--- src/rtl/seg7_scan_if.sv ---
// Signal bundle between the segment converter / display pins and the seg7_scan driver.
// The master side supplies patterns and controls; the slave side (the driver) returns the display drive.
interface seg7_scan_if;
  logic [6:0] un;
  logic [6:0] dec;
  logic [6:0] cent;
  logic [6:0] mil;
  logic       en;
  logic       blank_lz;
  logic [3:0] an;
  logic [6:0] seg;
  logic       frame_tick;

  modport master (
    output un, dec, cent, mil, en, blank_lz,
    input  an, seg, frame_tick
  );

  modport slave (
    input  un, dec, cent, mil, en, blank_lz,
    output an, seg, frame_tick
  );
endinterface

--- src/rtl/seg7_scan.sv ---
// Four-digit common-anode scan driver: per-frame snapshot of the digit patterns,
// programmable dwell per digit, leading dead time against ghosting, optional leading-zero blanking.
module seg7_scan #(
  parameter int         DIV       = 50000,
  parameter int         DEAD      = 16,
  parameter logic [6:0] ZERO_CODE = 7'b1000000
) (
  input logic        clk,
  input logic        rst,
  seg7_scan_if.slave bus
);

  localparam int            CW   = $clog2(DIV);
  localparam logic [CW-1:0] LAST = CW'(DIV - 1);

  logic [CW-1:0] cnt;
  logic [1:0]    dig;
  logic [6:0]    snap [4];
  logic [3:0]    lz;
  logic [3:0]    an_on;
  logic          dead_phase;
  logic          snap_edge;
  logic          blank;
  logic [3:0]    an_q;
  logic [6:0]    seg_q;
  logic          tick_q;

  // With no dead time the comparison would be against zero, so it is elided entirely.
  generate
    if (DEAD == 0) begin : g_no_dead
      assign dead_phase = 1'b0;
    end else begin : g_dead
      assign dead_phase = (cnt < CW'(DEAD));
    end
  endgenerate

  always_comb begin
    lz        = 4'b0000;
    lz[3]     = (snap[3] == ZERO_CODE);
    lz[2]     = lz[3] && (snap[2] == ZERO_CODE);
    lz[1]     = lz[2] && (snap[1] == ZERO_CODE);
    snap_edge = (cnt == '0) && (dig == 2'd0);
    an_on     = 4'b0001 << dig;
    blank     = !bus.en || dead_phase || (bus.blank_lz && lz[dig]);
  end

  // Outputs are computed from the pre-edge scan state, so snap is still the previous frame's on the snapshot edge.
  always_ff @(posedge clk) begin
    if (rst) begin
      cnt    <= '0;
      dig    <= 2'd0;
      for (int i = 0; i < 4; i++) snap[i] <= 7'h7F;
      an_q   <= 4'hF;
      seg_q  <= 7'h7F;
      tick_q <= 1'b0;
    end else begin
      if (cnt == LAST) begin
        cnt <= '0;
        dig <= dig + 2'd1;
      end else begin
        cnt <= cnt + CW'(1);
      end

      tick_q <= snap_edge;
      if (snap_edge) begin
        snap[0] <= bus.un;
        snap[1] <= bus.dec;
        snap[2] <= bus.cent;
        snap[3] <= bus.mil;
      end

      if (blank) begin
        an_q  <= 4'hF;
        seg_q <= 7'h7F;
      end else begin
        an_q  <= ~an_on;
        seg_q <= snap[dig];
      end
    end
  end

  assign bus.an         = an_q;
  assign bus.seg        = seg_q;
  assign bus.frame_tick = tick_q;

endmodule

--- src/flat_wrapper.sv ---
// flat-port wrapper written by rule: the top's interface ports become plain ports
module seg7_scan_flat 
#(
  parameter int         DIV       = 50000,
  parameter int         DEAD      = 16,
  parameter logic [6:0] ZERO_CODE = 7'b1000000
)
  (clk, rst, bus_un, bus_dec, bus_cent, bus_mil, bus_en, bus_blank_lz, bus_an, bus_seg, bus_frame_tick);
  seg7_scan_if bus_i ();
  input logic clk;
  input logic rst;
  input wire logic [$bits(bus_i.un)-1:0] bus_un;
  input wire logic [$bits(bus_i.dec)-1:0] bus_dec;
  input wire logic [$bits(bus_i.cent)-1:0] bus_cent;
  input wire logic [$bits(bus_i.mil)-1:0] bus_mil;
  input wire logic [$bits(bus_i.en)-1:0] bus_en;
  input wire logic [$bits(bus_i.blank_lz)-1:0] bus_blank_lz;
  output wire logic [$bits(bus_i.an)-1:0] bus_an;
  output wire logic [$bits(bus_i.seg)-1:0] bus_seg;
  output wire logic [$bits(bus_i.frame_tick)-1:0] bus_frame_tick;
  assign bus_i.un = bus_un;
  assign bus_i.dec = bus_dec;
  assign bus_i.cent = bus_cent;
  assign bus_i.mil = bus_mil;
  assign bus_i.en = bus_en;
  assign bus_i.blank_lz = bus_blank_lz;
  assign bus_an = bus_i.an;
  assign bus_seg = bus_i.seg;
  assign bus_frame_tick = bus_i.frame_tick;
  seg7_scan #(.DIV(DIV), .DEAD(DEAD), .ZERO_CODE(ZERO_CODE)) u_core (.clk(clk), .rst(rst), .bus(bus_i));
endmodule
--- config.mk ---
export PLATFORM = ihp-sg13g2
export DESIGN_NAME = seg7_scan_flat
export DESIGN_NICKNAME = d
export VERILOG_FILES = /design/src/rtl/seg7_scan_if.sv /design/src/rtl/seg7_scan.sv /design/src/flat_wrapper.sv
export SDC_FILE = /design/constraint.sdc
export NUM_CORES = 1
export LEC_CHECK = 0
export BUFFER_PORTS_ARGS = -buffer_cell sg13g2_buf_1
export CAP_MARGIN = 20
export CELL_PAD_IN_SITES_DETAIL_PLACEMENT = 1
export CELL_PAD_IN_SITES_GLOBAL_PLACEMENT = 2
export CORE_ASPECT_RATIO = 1.75
export CORE_UTILIZATION = 41
export DETAILED_ROUTE_END_ITERATION = 10
export HOLD_SLACK_MARGIN = 0.06
export PLACE_DENSITY_LB_ADDON = 0.1
export SYNTH_ARGS = -nofsm -noshare
export SYNTH_HDL_FRONTEND = slang
export SYNTH_SLANG_ARGS = --single-unit
--- constraint.sdc ---
create_clock -name clk -period 2.89 [get_ports clk]
set_input_delay 0.289 -clock clk [delete_from_list [all_inputs] [get_ports clk]]
set_output_delay 0.289 -clock clk [all_outputs]
set_load 0.01 [all_outputs]
## Yosys cells after proc, flatten, opt, wreduce, memory -nomap -nowiden

Memory sizes are Yosys's and may differ from the RTL's. A register that Yosys moved wholly into a read port is not among the register bits.
Cells that the tools add are included.

| storage, ports and cells | value |
|---|---|
| register bits after elaboration | 23 |
| RAM bits | 28 |
| logic and storage cells | 41 |
| memories | 1 |

| cells by class | value |
|---|---|
| add/sub/neg operators | 2 |
| $lt $le $gt $ge | 2 |
| equality and inequality tests | 4 |
| shift-type cells | 1 |
| mux-type cells | 11 |
| bitwise gates (word level) | 5 |
| reduce and logical (&&, ||, !) cells | 11 |

Memories:

| memory | words | width | read ports | clocked after memory_dff | wr ports | line | RTL |
|---|---|---|---|---|---|---|---|
| u_core.snap | 4 | 7 | 4 | 1 | 4 | seg7_scan.sv:18 | `logic [6:0] snap [4];` |

Operators by type and width:

| operator | count |
|---|---|
| 2-to-1 mux 7 bit | 4 |
| == test 7 bit (second input constant) | 3 |
| adder 16 x 1 -> 16 bit (second input constant) | 1 |
| == test 16 bit (second input constant) | 1 |
| zero test 16 bit | 1 |
| < comparator 16 x 5 -> 1 bit (second input constant) | 1 |
| 2-to-1 mux 1 bit | 6 |
| logical AND 1 bit | 4 |
| inverter 4 bit | 1 |
| OR 1 bit | 4 |
| OR reduction 2 bit | 2 |
| left shift 1 x 2 -> 4 bit (first input constant) | 1 |
| < comparator 2 x 3 -> 1 bit (second input constant) | 1 |
| adder 2 x 1 -> 2 bit (second input constant) | 1 |
| binary-select mux 1 bit (select 2 bit) | 1 |
| zero test 2 bit | 1 |
| logical OR 1 bit | 2 |
| zero test 1 bit | 1 |

## Logic depth before layout (Yosys ltp)

An unclocked memory read counts as a cell.

| logic depth | value |
|---|---|
| depth in word-level cells | 9 |
| mapped depth | 7 |

## Least setup slack after synthesis

Ideal clock, no wire load.

| path | value |
|---|---|
| path type | register -> register |
| start point | reg u_core.cnt[10] |
| end point | mem u_core.snap[1][0] |
| setup time | 0.128 ns |
| arrival | 1.053 ns |
| slack | 1.709 ns |
| stages on the path, launching flop included | 8 |
| period minus slack after synthesis | 1.181 ns |
| cell sequence | dfrbpq_1 > nor4_2 > and4_1 > buf_2 > and3_1 > buf_4 > buf_2 > a22oi_1 |

RTL lines:

| element | line | RTL |
|---|---|---|
| from (decl) | seg7_scan.sv:16 | `logic [CW-1:0] cnt;` |
| from (signal assigned) | seg7_scan.sv:61 | `cnt <= cnt + CW'(1);` |
| to (decl) | seg7_scan.sv:18 |  |

==> impl_metrics.csv <==
group,metric,value,unit
status,status,"finished, violations left",
status,violations,"max-fanout violations",
worst_setup_path,crit_family,"simple AND/OR/NAND/NOR gates",
sta,hold_violations,0,
power_and_ir_drop,p_int,1947,uW
cts,clk-insertion-delay-late,0.29,ns
sta,rsz0062_at_grt,"false",
sta,fin_hold_ws,0.1546,ns
place,place_ws,1.172,ns
final_layout,synthToLayoutAreaGrowth,29.95,%
floorplanning,boundaryPins,44,
power_and_ir_drop,p_comb_share,3.9,%
worst_setup_path,cp.arrival,1.87,ns
synth,synth_top_area_share,57.56,%
worst_setup_path,crit_start,"u_core.cnt[10]",
final_layout,nNetsFinal,420,
worst_setup_path,critPathRequiredTime,3.05,ns
synth,ys_ff_latch,58,
power_and_ir_drop,p_sw_share,16.25,%
hold_path,min-delay-start,"bus_dec[0]",
cts,cts_setup_buffers,0,
place,place_area,0.005634,sq mm
power_and_ir_drop,power_frac_clock,48.8,%
power_and_ir_drop,powerDensity,362.5,mW/mm^2
worst_setup_path,max_stage_delay,0.29,ns
final_layout,seqCellArea,0.002841,sq mm
place,io_buffers,43,
floorplanning,core_area,0.01186,sq mm
grt,grt_pass1_vias,2220,
detailed_routing,drt_wl_total,9.768,mm
synth,synth_cell_types,32,
worst_setup_path,path_common_cell,"buf_1",
sta,drv_fanout,1,
grt,busiest_layer,"Metal2",
power_and_ir_drop,power.leakage,0.3421,uW
cts,numCtsBuffers,17,
place,hpwl,7.814,mm
final_layout,final_cell_area,0.006416,sq mm
floorplanning,die_w,118.0,um
worst_setup_path,slowest_stage,"and4_1",
synth,synth_top_flop_cell,"dfrbpq_1",
grt,grt_usage,7.002,%
grt,grt-ovfl-total,0,
grt,gr-usage-metal2,21.20,%
worst_setup_path,worst_r2r_startpoint,"u_core.cnt[10]",
final_layout,diodes,0,
power_and_ir_drop,ir_drop,0.003850,V
detailed_routing,via_count,2030,
run,cap_violations,0,
floorplanning,start_util,41.63,%
floorplanning,rows,38,
worst_setup_path,end_kind,"register",
sta,setup_ws,1.174,ns
sta,skew,0.006694,ns
floorplanning,num_tap_cells,0,
floorplanning,die-area,0.02125,sq mm
detailed_routing,dr.pass1.iters,4,
floorplanning,dieHeight,180.2,um
place,gp_congestion,0.4767,
synth,synthCells,269,
final_layout,fillers,797,
detailed_routing,postRouteAntennaNets,0,
hold_path,min_path_type,"primary input to register",
synth,synth_commonest_cells,"inv_1, dfrbpq_1, a22oi_1, nor2_1, nand4_1",
cts,hold_buffers,0,
worst_setup_path,cp_cell_sequence,"nor4_2 > and4_1 > and3_1 > buf_1 > buf_1 > buf_1 > a22oi_1",
worst_setup_path,critPathKind,"register to register",
worst_setup_path,cp.buffers_inverters,3,
grt,grt_pass1_wl,15.47,mm
cts,ctsRootBufferMaster,"buf_8",
sta,finalSetupTns,0,ns
detailed_routing,drc,0,
synth,yosys_warnings,1,
power_and_ir_drop,p_seq_share,47.3,%
cts,cts_resized,0,
sta,max_slew_margin,80.32,%
sta,setup_viol,0,
synth,yosysMostFrequentCell,"inv_1",
sta,finalMaxSlewViolations,0,
sta,period_needed,1.716,ns
sta,max_freq,0.5828,GHz
sta,tightest_slew,0.4935,ns
cts,tritoncts,"done",
synth,yosys.area.top_type,"dfrbpq_1",
cts,clk_pin_slew,0.03,ns
detailed_routing,viasPerCell,5.179,
synth,yosys-top-cells-area,"dfrbpq_1, inv_1, a22oi_1, mux4_1, nor2_1",
grt,grt_max_degree,17,
final_layout,drive_gt1_share,5.612,%
grt,antenna_found_initial,0,
grt,gr-usage-metal4,0.1959,%
grt,metal3_usage,8.175,%
final_layout,multi_input_area,0.001635,sq mm
cts,clock-sinks,58,
worst_setup_path,crit_fanout,8,
sta,period_share,59.37,%
cts,h-tree-depth,4,
worst_setup_path,cp-start-kind,"register",
power_and_ir_drop,power_switching,378.0,uW
detailed_routing,first_iter_violations,113,
cts,clk_path_buf_depth,2,
detailed_routing,avgRoutedWirePerCell,24.92,um
synth,syn-cell-area,0.004937,sq mm
synth,syn_avg_cell_area,18.35,sq um
synth,seq_area_frac_synth,57.56,%
==> final timing paths <==
| kind | endpoint | slack (ns) | cells after the start |
|---|---|---|---|
| worst max register to register | u_core.snap[1][1] | 1.17 | 7 |
| worst min register to register | u_core.snap[0][6] | 0.31 | 2 |
| worst max-delay path | u_core.snap[1][1] | 1.17 | 7 |
| worst min-delay path | u_core.snap[1][0] | 0.15 | 3 |
==> logic make-up after synthesis <==
group                  after synthesis  synth area share, %
AND/OR/NAND/NOR                     81                15.81
buffers and inverters               74                9.190
flip-flops                          58                57.56
AO/OA/AOI/OAI                       32                7.110
XOR/XNOR                            15                4.411
multiplexers                         8                5.771
other                                1               0.1470
==> per-layer routing <==
metal	part of all wire (%)	vias to the layer above	wire (um)
Metal5	0	-	0
Metal4	1.4	0	137
Metal2	66	867	6469
Metal3	32	16	3161
Metal1	-	1147	-
==> cell type report <==
| cell class | instances | share of cell area [%] |
|---|---|---|
| clock buffers | 17 | 11.68 |
| clock inverters | 6 | 0.5090 |
| inverters | 62 | 5.260 |
| multi-input cells | 136 | 25.48 |
| flip-flops and latches | 58 | 44.29 |
| tie cells | 58 | 6.561 |
| repair buffers | 55 | 6.222 |
==> state kept, by name, summed over array words and instances (netlist names) <==
name	cells
u_core.cnt	16
u_core.bus.an	4
u_core.snap	28
u_core.bus.frame_tick	1
u_core.bus.seg	7
u_core.dig	2
==> metrics by stage <==
stage | util, % | power, uW | instances
6_report | 54.10 | 2325 | 392
5_1_grt | 54.10 | 2407 | 392
4_1_cts | 54.10 | 2347 | 392
3_5_place_dp | 47.51 | 1197 | 369
3_3_place_gp | 47.51 | 1194 | 369
2_1_floorplan | - | 1160 | 326
==> worst min-delay path: cells and delay by family <==
kind / cells / cell delay, ns
buffers and inverters: 2 / 0.08
AOI/OAI and AO/OA: 1 / 0.04
==> placed cells by master (no fill, tap or decap), types with 2 or more instances in the layout <==
cell,netlist,final
nand2_1,9,9
nor2b_1,4,4
o21ai_1,2,2
nand3b_1,4,4
nor2_1,24,24
xor2_1,5,5
mux4_1,7,7
tiehi,1,58
nor4_1,9,9
dfrbpq_1,58,58
buf_16,0,16
a22oi_1,28,28
nor3_1,5,5
nand4_1,11,11
nand2b_1,2,2
or4_1,3,3
nand3_1,3,3
buf_1,7,55
inv_1,62,68
xnor2_1,10,10
==> power groups by stage <==
stage | combinational (uW) | clock [uW] | sequential, uW
6_report | 90.4 | 1130 | 1100
5_1_grt | 105 | 1200 | 1100
4_1_cts | 90.0 | 1160 | 1100
3_5_place_dp | 89.4 | 0 | 1110
3_3_place_gp | 87.4 | 0 | 1110
2_1_floorplan | 61.0 | 0 | 1100
Note: power is estimated with default switching activity, not from simulation.
